<file path="src/rtl/vga_timing_gen.sv">
// Parametrised VGA raster timing generator: pixel-tick divider, h/v counters, registered sync/de/coords/strobes.
// Define VGA_TG_FRAMECNT_EN to build the 16-bit frame counter; otherwise frame_cnt is tied to 0.
module vga_timing_gen #(
    parameter int CLK_DIV  = 2,
    parameter int H_SYNC   = 96,
    parameter int H_BP     = 48,
    parameter int H_ACTIVE = 640,
    parameter int H_FP     = 16,
    parameter int V_SYNC   = 2,
    parameter int V_BP     = 33,
    parameter int V_ACTIVE = 480,
    parameter int V_FP     = 10,
    parameter bit HS_POL   = 1'b0,
    parameter bit VS_POL   = 1'b0,
    parameter int CW       = 16
) (
    input  logic          CLOCK_50,
    input  logic          RESET_N,
    input  logic          enable,
    output logic          pix_tick,
    output logic          hs,
    output logic          vs,
    output logic          de,
    output logic [CW-1:0] x,
    output logic [CW-1:0] y,
    output logic          line_start,
    output logic          frame_start,
    output logic [15:0]   frame_cnt
);
    localparam int H_TOTAL = H_SYNC + H_BP + H_ACTIVE + H_FP;
    localparam int V_TOTAL = V_SYNC + V_BP + V_ACTIVE + V_FP;
    localparam int DW      = (CLK_DIV > 1) ? $clog2(CLK_DIV) : 1;

    localparam logic [DW-1:0] D_LAST     = DW'(CLK_DIV - 1);
    localparam logic [CW-1:0] H_LAST     = CW'(H_TOTAL - 1);
    localparam logic [CW-1:0] V_LAST     = CW'(V_TOTAL - 1);
    localparam logic [CW-1:0] H_SYNC_END = CW'(H_SYNC);
    localparam logic [CW-1:0] V_SYNC_END = CW'(V_SYNC);
    localparam logic [CW-1:0] H_ACT_LO   = CW'(H_SYNC + H_BP);
    localparam logic [CW-1:0] H_ACT_HI   = CW'(H_SYNC + H_BP + H_ACTIVE);
    localparam logic [CW-1:0] V_ACT_LO   = CW'(V_SYNC + V_BP);
    localparam logic [CW-1:0] V_ACT_HI   = CW'(V_SYNC + V_BP + V_ACTIVE);

    logic [DW-1:0] d_q, d_d;
    logic          tick_q, tick_d;
    logic [CW-1:0] h_q, h_d, v_q, v_d;
    logic          hs_q, hs_d, vs_q, vs_d, de_q, de_d;
    logic [CW-1:0] x_q, x_d, y_q, y_d;
    logic          ls_q, ls_d, fs_q, fs_d;
    logic          adv, h_wrap, f_wrap, h_act, v_act;

    assign adv    = enable && tick_q;
    assign h_wrap = adv && (h_q == H_LAST);
    assign f_wrap = h_wrap && (v_q == V_LAST);

    // With enable low every register keeps its value; the pulse outputs are masked below.
    always_comb begin
        d_d    = d_q;
        tick_d = tick_q;
        h_d    = h_q;
        v_d    = v_q;
        ls_d   = ls_q;
        fs_d   = fs_q;
        if (enable) begin
            tick_d = (d_q == D_LAST);
            d_d    = (d_q == D_LAST) ? '0 : d_q + 1'b1;
            ls_d   = h_wrap;
            fs_d   = f_wrap;
            if (adv) begin
                h_d = h_wrap ? '0 : h_q + 1'b1;
                if (h_wrap) begin
                    v_d = f_wrap ? '0 : v_q + 1'b1;
                end
            end
        end
    end

    // Decode from the next counter values so outputs change on the same edge as (h,v).
    always_comb begin
        h_act = (h_d >= H_ACT_LO) && (h_d < H_ACT_HI);
        v_act = (v_d >= V_ACT_LO) && (v_d < V_ACT_HI);
        hs_d  = (h_d < H_SYNC_END) ? HS_POL : ~HS_POL;
        vs_d  = (v_d < V_SYNC_END) ? VS_POL : ~VS_POL;
        de_d  = h_act && v_act;
        x_d   = de_d ? h_d - H_ACT_LO : '0;
        y_d   = de_d ? v_d - V_ACT_LO : '0;
    end

    always_ff @(posedge CLOCK_50 or negedge RESET_N) begin
        if (!RESET_N) begin
            d_q    <= '0;
            tick_q <= 1'b0;
            h_q    <= H_LAST;
            v_q    <= V_LAST;
            hs_q   <= ~HS_POL;
            vs_q   <= ~VS_POL;
            de_q   <= 1'b0;
            x_q    <= '0;
            y_q    <= '0;
            ls_q   <= 1'b0;
            fs_q   <= 1'b0;
        end else begin
            d_q    <= d_d;
            tick_q <= tick_d;
            h_q    <= h_d;
            v_q    <= v_d;
            hs_q   <= hs_d;
            vs_q   <= vs_d;
            de_q   <= de_d;
            x_q    <= x_d;
            y_q    <= y_d;
            ls_q   <= ls_d;
            fs_q   <= fs_d;
        end
    end

    assign pix_tick    = tick_q && enable;
    assign line_start  = ls_q && enable;
    assign frame_start = fs_q && enable;
    assign hs          = hs_q;
    assign vs          = vs_q;
    assign de          = de_q;
    assign x           = x_q;
    assign y           = y_q;

`ifdef VGA_TG_FRAMECNT_EN
    logic [15:0] fcnt_q, fcnt_d;

    always_comb begin
        fcnt_d = f_wrap ? fcnt_q + 16'd1 : fcnt_q;
    end

    always_ff @(posedge CLOCK_50 or negedge RESET_N) begin
        if (!RESET_N) begin
            fcnt_q <= '0;
        end else begin
            fcnt_q <= fcnt_d;
        end
    end

    assign frame_cnt = fcnt_q;
`else
    assign frame_cnt = '0;
`endif

endmodule

</file>
<file path="config.mk">
export PLATFORM = asap7
export DESIGN_NAME = vga_timing_gen
export DESIGN_NICKNAME = d
export VERILOG_FILES = /design/src/rtl/vga_timing_gen.sv
export SDC_FILE = /design/constraint.sdc
export NUM_CORES = 1
export LEC_CHECK = 0
export BUFFER_PORTS_ARGS = -buffer_cell BUFx2_ASAP7_75t_R
export CELL_PAD_IN_SITES_DETAIL_PLACEMENT = 1
export CELL_PAD_IN_SITES_GLOBAL_PLACEMENT = 1
export CORE_ASPECT_RATIO = 1.75
export CORE_MARGIN = 1.5
export CORE_UTILIZATION = 50
export CORNER = BC
export DETAILED_ROUTE_END_ITERATION = 10
export GPL_TIMING_DRIVEN = 0
export HOLD_SLACK_MARGIN = 12.0
export MAX_ROUTING_LAYER = M5
export PLACE_DENSITY = 0.95
export SLEW_MARGIN = 20
export SYNTH_ARGS = -nofsm -noshare
export SYNTH_HDL_FRONTEND = slang
export SYNTH_SLANG_ARGS = --single-unit
</file>
<file path="constraint.sdc">
# times in ps, capacitances in fF
create_clock -name CLOCK_50 -period 720 [get_ports CLOCK_50]
set_clock_uncertainty 10 [all_clocks]
set_input_delay 72 -clock CLOCK_50 [delete_from_list [all_inputs] [get_ports CLOCK_50]]
set_output_delay 72 -clock CLOCK_50 [all_outputs]
set_load 10 [all_outputs]
</file>
Yosys cells after proc, flatten, opt, wreduce, memory -nomap -nowiden
Index checks and enable logic that the tools add are counted.
{"block": "classes", "n_addsub": 5, "n_reduce_logical": 8, "order_cmp": 6, "eq_ne": 2, "mux": 12}
{"cell": "two-way mux 16 bit", "n": 9}
{"cell": "adder 16 x 1 -> 16 bit, second input constant", "n": 2}
{"cell": "equality test 16 x 10 -> 1 bit, second input constant", "n": 2}
{"cell": "< comparator 16 x 10 -> 1 bit, second input constant", "n": 2}
{"cell": "greater-or-equal comparator 16 x 6 -> 1 bit, second input constant", "n": 1}
{"cell": "greater-or-equal comparator 16 x 8 -> 1 bit, second input constant", "n": 1}
{"cell": "< comparator 16 x 2 -> 1 bit, second input constant", "n": 1}
{"cell": "< comparator 16 x 7 -> 1 bit, second input constant", "n": 1}
{"cell": "subtractor 16 x 6 -> 16 bit, second input constant", "n": 1}
{"cell": "subtractor 16 x 8 -> 16 bit, second input constant", "n": 1}
{"cell": "logical AND 1 bit", "n": 8}
{"cell": "two-way mux 1 bit", "n": 3}
{"cell": "adder 1 bit, second input constant", "n": 1}
{"block": "totals", "inputBits": 3, "regBits": 71, "output_inout_bits": 54}

Logic depth before layout (Yosys ltp)
Gate-level depths: netlist of run 1.
{"block": "logic_depth", "depth_word": 11, "mapped_depth": 11, "mapped_depth_nobuf": 8}

Least setup slack after synthesis of run 1
OpenSTA, ideal clock, no wires.
{"block": "synth_path", "path_kind": "input to register", "from": "input port enable", "to": "register y_q[2], in the netlist y[2]", "slack_ps": 376.6, "t_required_ps": 695.1, "arrival_ps": 318.5, "path_stages": 10, "path_buffers": 2, "setup_ps": 14.9, "path_cell_list": "BUFx4f -> INVx1 -> OR5x1 -> OR5x1 -> OR3x1 -> AO21x1 -> OR2x2 -> OR5x1 -> BUFx6f -> NOR2x2"}
{"block": "synth_via", "elab_chain_len": 11}
{"item": "start, declared", "line": "19", "text": "input logic enable,"}
{"item": "logical AND 1 bit", "line": "52", "text": "assign adv = enable && tick_q;"}
{"item": "logical AND 1 bit", "line": "53", "text": "assign h_wrap = adv && (h_q == H_LAST);"}
{"item": "logical AND 1 bit", "line": "54", "text": "assign f_wrap = h_wrap && (v_q == V_LAST);"}
{"item": "two-way mux 16 bit", "line": "72", "text": "v_d = f_wrap ? '0 : v_q + 1'b1;"}
{"item": "two-way mux 16 bit", "line": "71", "text": "if (h_wrap) begin"}
{"item": "two-way mux 16 bit", "line": "69", "text": "if (adv) begin"}
{"item": "two-way mux 16 bit", "line": "64", "text": "if (enable) begin"}
{"item": "greater-or-equal comparator 16 x 6 -> 1 bit / < comparator 16 x 10 -> 1 bit (equally long branches)", "line": "81", "text": "v_act = (v_d >= V_ACT_LO) && (v_d < V_ACT_HI);"}
{"item": "logical AND 1 bit", "line": "81"}
{"item": "logical AND 1 bit", "line": "84", "text": "de_d = h_act && v_act;"}
{"item": "two-way mux 16 bit (*)", "line": "86", "text": "y_d = de_d ? v_d - V_ACT_LO : '0;"}
{"item": "via y_d[2]", "line": "48", "text": "logic [CW-1:0] x_q, x_d, y_q, y_d;"}
{"item": "end signal, assigned", "line": "111", "text": "y_q <= y_d;"}
{"item": "end, declared", "line": "48"}
The timed path passes the listed nets; every way through them passes the cells marked *.
A chain may end at the register's enable or synchronous reset.

Worst setup path after layout of run 1
{"block": "layout_path", "from": "register h_q[1]", "to": "register y_q[5], in the netlist y[5]"}
{"block": "layout_via", "elab_chain_len": 11}
{"item": "start, declared", "line": "46", "text": "logic [CW-1:0] h_q, h_d, v_q, v_d;"}
{"item": "start signal, assigned", "line": "93", "text": "h_q <= H_LAST;"}
{"item": "start signal, assigned", "line": "105", "text": "h_q <= h_d;"}
{"item": "branches (longest 10 deep; another with adder 16 x 1 -> 16 bit)"}
{"item": "two-way mux 16 bit (*)", "line": "86"}
{"item": "via y_d[5]", "line": "48"}
Mark *: on every way through the listed nets, which the timed path passes.

==> results of run 1 <==
## flip-flops by register name, indices dropped and copies added (netlist names)
name,flops
d_q,1
y,9
x,10
vs,1
tick_q,1
v_q,16
hs,1
fs_q,1
de,1
h_q,16
ls_q,1
## metrics by stage
stage / power, W / std cells / area, um^2 / hold slack (ps) / worst slack (ps)
CTS: 0.000391 / 580 / 61.7 / 23.8 / 379
global placement: 0.000277 / 564 / 59.6 / 29.0 / 357
global route: 0.000403 / 580 / 61.7 / 23.7 / 370
floorplan: 0.000265 / 440 / 54.9 / 27.9 / 377
detailed placement: 0.000280 / 564 / 59.6 / 29.7 / 356
finish: 0.000391 / 580 / 61.7 / 25.2 / 377
## worst reg2reg max path: stages, from the launching register on
cell         delay, ps
DFFASRHQNx1         57
OR2x2               28
OR5x1               47
OR5x1               50
OR3x1               25
AO21x1              18
OR2x2               17
OR5x1               39
BUFx6f              25
NOR2x2              13
## final timing paths
check | endpoint | slack [ps] | cells past startpoint | startpoint
max | y[5]$_DFF_PN0_ | 377 | 9 | h_q[1]$_DFF_PN1_
min | fs_q$_DFFE_PN0P_ | 25 | 2 | enable
max reg2reg | y[5]$_DFF_PN0_ | 377 | 9 | h_q[1]$_DFF_PN1_
min reg2reg | fs_q$_DFFE_PN0P_ | 30 | 1 | fs_q$_DFFE_PN0P_
max in group asynchronous | v_q[9]$_DFF_PN1_ | 569 | 1 | RESET_N
min in group asynchronous | y[7]$_DFF_PN0_ | 55 | 1 | RESET_N
## synth_stat cells (2+ instances only)
master	n	share of area, %
DFFASRHQNx1	58	43
INVx1	43	3.7
BUFx2	35	5.0
OR3x1	20	3.4
XOR2x2	19	6.0
AND2x2	16	2.7
XNOR2x2	16	5.0
NAND2x1	14	2.4
NOR2x1	13	2.2
NOR2x2	13	3.7
OR2x2	12	2.1
OR4x1	12	2.4
AO21x1	10	1.7
AND3x1	9	1.5
OR5x1	9	2.1
AND5x1	8	1.8
AOI21x1	8	1.8
OAI21x1	8	1.8
OA21x2	6	1.2
AND4x1	4	0.80
BUFx3	3	0.51
BUFx4f	2	0.46
BUFx6f	2	0.57
NOR3x1	2	0.63
OAI22x1	2	0.57
## cell families after synthesis
family | after synthesis | share of synthesized area (%)
compound gates | 40 | 8.89
xor+xnor | 35 | 11.0
buf+inv | 86 | 10.3
flops | 58 | 43.0
other cells | 2 | 0.171
simple gates | 134 | 26.7
## power groups by stage
| stage | combinational, W | clock [W] | sequential (W) |
|---|---|---|---|
| floorplan | 0.000136 | 0 | 0.000130 |
| global placement | 0.000145 | 0 | 0.000132 |
| detailed placement | 0.000147 | 0 | 0.000133 |
| CTS | 0.000148 | 0.000113 | 0.000131 |
| global route | 0.000154 | 0.000117 | 0.000132 |
| finish | 0.000148 | 0.000112 | 0.000130 |
## metal layers
| layer | share of wire [%] | global-route usage, % | vias up |
|---|---|---|---|
| M7 | 0 | - | - |
| M6 | 0 | - | 0 |
| M5 | 4.4 | 2.84 | 0 |
| M4 | 6.6 | 2.29 | 36 |
| M3 | 57 | 16.4 | 145 |
| M2 | 32 | 12.9 | 1822 |
| M1 | - | - | 1304 |
## area by class of cell
class / instances / area [um^2]
Buffer: 42 / 3.34
Inverter: 44 / 1.94
Fill cell: 781 / 39.1
Sequential cell: 58 / 22.0
Timing Repair Buffer: 26 / 1.90
Tie cell: 87 / 3.81
Clock buffer: 16 / 2.06
Tap cell: 98 / 2.86
Multi-Input combinational cell: 209 / 23.8
==> key figures, run 1 <==
STA
  • Unrepaired setup endpoints after global routing: no
  • Fmax: 2.92 GHz
  • Fin. max-slew vios: 0
  • Setup Total Neg Slack: 0 ps
  • Final hold violation count: 0
  • Min cycle time layout: 343 ps
  • Worst slew margin: 38.8%
  • Endpoints failing setup: 0
  • Fin crit share: 47.6%
  • Worst slew pin tran: 196 ps

Layout
  • Area grow syn2layout: 20.6%
  • Leading cell type in the layout, fill and taps excluded: BUFx2
  • Util after Layout: 61.2%
  • Most frequent cells in the layout: 63 x BUFx2, 58 x DFFASRHQNx1, 58 x TIEHIx1
  • Ant diodes: 0
  • Layout Nets: 480
  • Share of cells above drive strength 1: 35.3%

Critical path
  • Critical Path Max Stage Delay: 57 ps
  • Crit-path most repeated cell: OR5x1
  • CP endpoint kind: flip-flop
  • CP max FO: 10
  • Startpoint Class: flip-flop
  • Slowest CP cell: DFFASRHQNx1
  • Critical path class: flip-flop to flip-flop
  • Buf/Inv on CP: 1
  • Data arrival, critical path: 364 ps
  • Crit path cell chain: OR2x2 -> OR5x1 -> OR5x1 -> OR3x1 -> AO21x1 -> OR2x2 -> OR5x1 -> BUFx6f -> NOR2x2
  • WP data required: 741 ps
  • Delay-heaviest family, CP: simple AND/OR/NAND/NOR gates

CTS
  • Worst-Skew Late Latency: 45 ps
  • PostCTS Resize Cnt: 0
  • Setup bufs post-CTS: 0
  • H-Tree Depth: 3
  • Hold_buf cts: 0
  • Max clock buf depth: 2
  • Sink Count: 58
  • Clk root buf: BUFx4
  • CTS tree: built
  • TritonCTS Buffers: 9
  • Clock Pin Slew Worst Setup and Hold Paths: 14 ps

Global route
  • Pin count of the biggest net entering global routing: 59
  • Vias in the first global route: 3,363
  • Global-route wire length before repair: 1580 um
  • Overflow after GRT: 0
  • GRT Overall Usage: 9.30%

Hold path
  • Worst min path class: primary input to flip-flop

Route
  • First-pass iteration count of the detailed router: 3
  • Drt first-iter violations: 37
  • Vias: 3,307
  • Routed Antenna Nets: 0
  • M2 WL: 304 um
  • Routed wl M3: 546 um
  • Post-Route WL: 956 um
  • M4 WL: 63 um
  • Residual DRC: 0
  • Post-DR vias/cell: 5.70
  • WL/cell: 1.65 um

Job
  • Max cap viols: 0

Floorplan
  • Die W: 10.6 um
  • DIE HEIGHT: 16.4 um
  • Core Region: 101 um^2
  • IO Pins: 57
  • Starting Density: 50.8%
  • Row count: 49
  • Die area: 174 um^2

Synthesis
  • Seq/Total Area, Yosys: 43.0%
  • Mapped Avg Cell Area: 0.144 um^2
  • Area of the mapped netlist: 51.1 um^2
  • FF+latch count, synth: 58
  • Synth Warn #: 1
  • Mapped Cells: 355
  • Post-synth cell types: 36
  • Ys flop type: DFFASRHQNx1
  • Async S/R FF share, synth: 100%

Pwr
  • Peak VDD IR: 1.56 mV
  • Psw: 0.000143 W
  • Clock share of power: 28.7%
  • Reg power frac: 33.4%
  • Sw Ratio: 36.7%
  • Int Pwr: 0.000247 W
  • Power Dens Cells: 6340 mW/mm^2
  • Comb power frac: 37.9%
  • Leak: 31.5 nW

Outcome
  • Status: complete, no violations

Placed design
  • IO buf count: 26
  • GPL Wtd Cong: 0.541
  • HPWL after DPL: 765 um
Note: power is estimated with default switching activity, not from simulation.
==> run 2, diff against run 1 <==
--- a/config.mk
+++ b/config.mk
@@ -10,13 +10,13 @@
 export CELL_PAD_IN_SITES_GLOBAL_PLACEMENT = 1
 export CORE_ASPECT_RATIO = 1.75
 export CORE_MARGIN = 1.5
-export CORE_UTILIZATION = 50
+export CORE_UTILIZATION = 46
 export CORNER = BC
 export DETAILED_ROUTE_END_ITERATION = 10
 export GPL_TIMING_DRIVEN = 0
 export HOLD_SLACK_MARGIN = 12.0
 export MAX_ROUTING_LAYER = M5
-export PLACE_DENSITY = 0.95
+export PLACE_DENSITY = 0.9
 export SLEW_MARGIN = 20
 export SYNTH_ARGS = -nofsm -noshare
 export SYNTH_HDL_FRONTEND = slang
==> constraint.sdc (replaced) <==
# times in ps, capacitances in fF
create_clock -name CLOCK_50 -period 360 [get_ports CLOCK_50]
set_clock_uncertainty 10 [all_clocks]
set_input_delay 36 -clock CLOCK_50 [delete_from_list [all_inputs] [get_ports CLOCK_50]]
set_output_delay 36 -clock CLOCK_50 [all_outputs]
set_load 10 [all_outputs]
==> key figures, run 2 (same netlist as run 1, synthesis figures left out) <==
Outcome
  • Status: complete, no violations

CTS
  • TritonCTS Buffers: 9 (unchanged)
  • H-Tree Depth: 3 (unchanged)
  • Clk root buf: BUFx4
  • PostCTS Resize Cnt: 0 (unchanged)
  • Max clock buf depth: 2 (unchanged)
  • Worst-Skew Late Latency: 46 ps (about the same)
  • Hold_buf cts: 2 (+2)
  • Setup bufs post-CTS: 0 (unchanged)
  • Sink Count: 58 (unchanged)
  • Clock Pin Slew Worst Setup and Hold Paths: 15 ps (about the same)
  • CTS tree: built

Floorplan
  • Starting Density: 46.8% (-4.0 points)
  • Row count: 51 (+4.1%)
  • Die W: 11.0 um (+3.1%)
  • DIE HEIGHT: 16.9 um (+3.5%)
  • Die area: 186 um^2 (+6.6%)
  • IO Pins: 57 (unchanged)
  • Core Region: 109 um^2 (+8.5%)

Route
  • Post-DR vias/cell: 5.77 (+1.2%)
  • Vias: 3,374 (+2.0%)
  • Drt first-iter violations: 38 (+2.7%)
  • Residual DRC: 0 (unchanged)
  • First-pass iteration count of the detailed router: 2 (-1)
  • WL/cell: 1.68 um (+1.8%)
  • Post-Route WL: 982 um (+2.7%)
  • Routed Antenna Nets: 0 (unchanged)

Hold path
  • Worst min path class: primary input to flip-flop

Layout
  • Ant diodes: 0 (unchanged)
  • Share of cells above drive strength 1: 35.4% (+0.13 points)
  • Util after Layout: 56.7% (-4.5 points)
  • Layout Nets: 482 (+0.42%)
  • Leading cell type in the layout, fill and taps excluded: BUFx2
  • Area grow syn2layout: 21.2%
  • Design area: 62.0 um^2 (+0.47%)
  • Most frequent cells in the layout: 63 x BUFx2, 58 x DFFASRHQNx1, 58 x TIEHIx1

Placed design
  • HPWL after DPL: 779 um (+1.8%)
  • IO buf count: 26 (unchanged)
  • GPL Wtd Cong: 0.532 (-1.6%)
  • Area after DPL: 59.7 um^2 (+0.20%)

STA
  • Setup Total Neg Slack: 0 ps (unchanged)
  • Fmax: 2.90 GHz (-0.39%)
  • Final hold violation count: 0 (unchanged)
  • Worst slew pin tran: 201 ps (+5.42 ps)
  • Min cycle time layout: 344 ps (+1.35 ps)
  • Worst slew margin: 37.1% (-1.7 points)
  • Fin crit share: 95.6% (+48 points)
  • Endpoints failing setup: 0 (unchanged)
  • Unrepaired setup endpoints after global routing: no
  • Fin. max-slew vios: 0 (unchanged)

Pwr
  • Tot Pwr: 0.000789 W (+100%)
  • Peak VDD IR: 3.83 mV (+150%)
  • Power Dens Cells: 12,700 mW/mm^2 (+100%)
  • Leak: 31.6 nW (+0.48%)

Critical path
  • Startpoint Class: flip-flop
  • Critical path class: flip-flop to flip-flop
  • R2R setup slack: 16 ps (-361 ps)
  • CP endpoint kind: flip-flop
  • WP data required: 381 ps (-359 ps)
  • CP max FO: 10 (unchanged)
  • Data arrival, critical path: 366 ps (+2 ps)

Global route
  • Pin count of the biggest net entering global routing: 59 (unchanged)
  • Global-route wire length before repair: 1630 um (+2.6%)
  • Vias in the first global route: 3,402 (+1.2%)
  • GRT Overall Usage: 8.86% (-0.44 points)
  • Overflow after GRT: 0 (unchanged)

Job
  • Max cap viols: 0 (unchanged)
run 2: path summary, 6_finish.rpt:
kind	cells after the start	start	end
max	9	h_q[1]$_DFF_PN1_	y[7]$_DFF_PN0_
min	4	enable	fs_q$_DFFE_PN0P_
max reg2reg	9	h_q[1]$_DFF_PN1_	y[7]$_DFF_PN0_
min reg2reg	1	fs_q$_DFFE_PN0P_	fs_q$_DFFE_PN0P_
max in group asynchronous	1	RESET_N	h_q[4]$_DFF_PN1_
min in group asynchronous	1	RESET_N	y[7]$_DFF_PN0_
run 2: power by group:
| part | leakage, nW | total, W | internal (W) | switching [W] |
|---|---|---|---|---|
| combinational | 23.4 | 0.000296 | 0.000131 | 0.000165 |
| sequential | 6.53 | 0.000261 | 0.000224 | 0.0000379 |
| clock | 1.75 | 0.000231 | 0.000146 | 0.0000850 |
run 2: cell type report:
class | count | area (um^2)
fill | 815 | 47.3
multi-input combinational | 209 | 23.8
sequential | 58 | 22.0
tie | 87 | 3.81
buffer | 42 | 3.34
tap | 102 | 2.97
clock buffer | 15 | 2.08
timing repair buffer | 28 | 2.04
inverter | 44 | 1.94
run 2: per-stage QoR:
stage          worst slack (ps)  hold WS (ps)  instances
3_3_place_gp               21.5          29.1        568
5_1_grt                    9.38          14.0        585
3_5_place_dp               19.8          30.2        568
2_1_floorplan              41.7         0.208        440
6_report                   15.7          14.6        585
4_1_cts                    16.5          12.2        585
run 2: critical path, cell delays in order (launching register included):
cell and delay (ps):
DFFASRHQNx1 57, OR2x2 28, OR5x1 46, OR5x1 48, OR3x1 25, AO21x1 18
OR2x2 17, OR5x1 39, BUFx6f 22, AOI21x1 13
run 2: metal layers:
metal  wire, um  GRT usage, %  vias to the layer above
M4           60          1.83                       40
M2          321          12.5                     1885
M7            0             -                        -
M6            0             -                        0
M5           50          3.15                        0
M3          549          15.4                      142
M1            -             -                     1307
==> run 3, diff against run 2 <==
--- a/config.mk
+++ b/config.mk
@@ -12,6 +12,7 @@
 export CORE_MARGIN = 1.5
 export CORE_UTILIZATION = 46
 export CORNER = BC
+export CTS_BUF_LIST = BUFx16f_ASAP7_75t_R
 export DETAILED_ROUTE_END_ITERATION = 10
 export GPL_TIMING_DRIVEN = 0
 export HOLD_SLACK_MARGIN = 12.0
==> key figures, run 3 (same netlist as run 1, synthesis figures left out) <==
Outcome
  • Status: complete, no violations

Route
  • Routed Antenna Nets: 0 (unchanged)
  • First-pass iteration count of the detailed router: 2 (unchanged)
  • Vias: 3,375 (+0.030%)
  • Post-DR vias/cell: 5.77 (about the same)
  • M2 WL: 323 um (+0.62%)
  • Max layer used: M5
  • WL/cell: 1.68 um (+0.20%)
  • M4 WL: 61 um (+1.7%)
  • Routed wl M3: 549 um (unchanged)
  • Residual DRC: 0 (unchanged)
  • Post-Route WL: 984 um (+0.20%)
  • Drt first-iter violations: 27 (-29%)

Floorplan
  • Row count: 51 (unchanged)
  • Starting Density: 46.8% (unchanged)
  • DIE HEIGHT: 16.9 um (unchanged)
  • Core Region: 109 um^2 (unchanged)
  • Die area: 186 um^2 (unchanged)
  • IO Pins: 57 (unchanged)
  • Die W: 11.0 um (unchanged)

Layout
  • Leading cell type in the layout, fill and taps excluded: BUFx2
  • Area grow syn2layout: 23.4%
  • Share of cells above drive strength 1: 35.4% (unchanged)
  • Most frequent cells in the layout: 63 x BUFx2, 58 x DFFASRHQNx1, 58 x TIEHIx1
  • Ant diodes: 0 (unchanged)
  • Layout Nets: 482 (unchanged)
  • Fillcell total: 810 (-0.61%)

STA
  • Fmax: 2.91 GHz (+0.20%)
  • Setup Total Neg Slack: 0 ps (unchanged)
  • WHS: 22.3 ps (+7.66 ps)
  • Min cycle time layout: 344 ps (-0.670 ps)
  • Worst slew margin: 36.9% (-0.23 points)
  • Worst slew pin tran: 202 ps (+0.722 ps)
  • Fin crit share: 95.5% (-0.19 points)
  • Endpoints failing setup: 0 (unchanged)
  • Unrepaired setup endpoints after global routing: no
  • Fin. max-slew vios: 0 (unchanged)
  • Final WS setup: 16.4 ps (+0.670 ps)
  • Final hold violation count: 0 (unchanged)

CTS
  • Clk root buf: BUFx16f
  • Sink Count: 58 (unchanged)
  • TritonCTS Buffers: 9 (unchanged)
  • Clock Pin Slew Worst Setup and Hold Paths: 8 ps (-8 ps)
  • H-Tree Depth: 3 (unchanged)
  • CTS tree: built
  • Worst-Skew Late Latency: 37 ps (-9 ps)
  • Max clock buf depth: 2 (unchanged)
  • PostCTS Resize Cnt: 0 (unchanged)

Placed design
  • IO buf count: 26 (unchanged)
  • GPL Wtd Cong: 0.532 (unchanged)
  • Place WS: 19.8 ps (unchanged)
  • HPWL after DPL: 779 um (unchanged)

Global route
  • Vias in the first global route: 3,406 (+0.12%)
  • Overflow after GRT: 0 (unchanged)
  • Global-route wire length before repair: 1620 um (-0.12%)
  • Pin count of the biggest net entering global routing: 59 (unchanged)
  • GRT Overall Usage: 8.83% (-0.030 points)

Critical path
  • Crit path cell chain: OR2x2 -> OR5x1 -> OR5x1 -> OR3x1 -> AO21x1 -> OR2x2 -> OR5x1 -> BUFx6f -> AOI21x1
  • CP max FO: 10 (unchanged)
  • CP endpoint kind: flip-flop
  • R2R setup slack: 16 ps (about the same)
  • Critical Path Start: h_q[1]$_DFF_PN1_
  • Critical Path Max Stage Delay: 55 ps (-2 ps)
  • Reg2reg start: h_q[1]$_DFF_PN1_
  • Crit-path most repeated cell: OR5x1
  • Startpoint Class: flip-flop
  • WP data required: 371 ps (-11 ps)
  • Critical path class: flip-flop to flip-flop
  • Slowest CP cell: DFFASRHQNx1
  • Data arrival, critical path: 354 ps (-11 ps)

Pwr
  • Leak: 33.0 nW (+4.4%)
  • Tot Pwr: 0.000905 W (+15%)
  • Power Dens Cells: 14,300 mW/mm^2 (+13%)
  • Peak VDD IR: 4.36 mV (+14%)

Hold path
  • HP Start: enable
  • Worst min path class: primary input to flip-flop

Job
  • Max cap viols: 0 (unchanged)
## run 3: changes by cell type in the layout (fill, tap and decap cells not counted), sizes merged
cell  change
BUF       -6
INV       +6
## run 3: repair_timing
action | in CTS | in global routing
hold endpoints to repair | 3 | 0
hold buffers | 2 | 0
setup buffers | 0 | 0
## run 3: per-layer routing
| layer | vias to the layer above | global-route usage [%] |
|---|---|---|
| M3 | 152 | 15.5 |
| M6 | 0 | - |
| M7 | - | - |
| M1 | 1307 | - |
| M5 | 0 | 3.07 |
| M4 | 45 | 1.88 |
| M2 | 1871 | 12.3 |
## run 3: cell type report
cell class	instances	area (um^2)	share of cell area, %
tie cells	87	3.81	6.03
clock inverters	6	0.350	0.554
clock buffers	9	2.89	4.57
repair buffers	28	2.04	3.23
inverters	44	1.94	3.07
well taps	102	2.97	4.71
flip-flops and latches	58	22.0	34.8
multi-input cells	209	23.8	37.7
plain buffers	42	3.34	5.29
## run 3: path summary, 6_finish.rpt
check / cells after the start / endpoint
max: 9 / y[7]$_DFF_PN0_
min: 4 / tick_q$_DFFE_PN0P_
max reg2reg: 9 / y[7]$_DFF_PN0_
min reg2reg: 1 / fs_q$_DFFE_PN0P_
max in group asynchronous: 1 / h_q[4]$_DFF_PN1_
min in group asynchronous: 1 / y[7]$_DFF_PN0_
## run 3: stage by stage
| stage | area [um^2] | std cells | util (%) |
|---|---|---|---|
| after floorplan | 54.9 | 440 | - |
| after global placement | 59.7 | 568 | 54.6 |
| after detailed placement | 59.7 | 568 | 54.6 |
| after CTS | 63.1 | 585 | 57.7 |
| after global routing | 63.1 | 585 | 57.7 |
| final | 63.1 | 585 | 57.7 |
## run 3: critical path: cells and delay by family, from the launching register on
family,cells,cell delay (ps)
simple gates,6,203
flops,1,55
compound gates,2,31
buf+inv,1,22
## run 3: power breakdown
group	switching (W)	leakage (nW)	internal (W)
logic	0.000166	23.4	0.000131
registers	0.0000375	6.53	0.000226
clock network	0.000114	3.13	0.000231
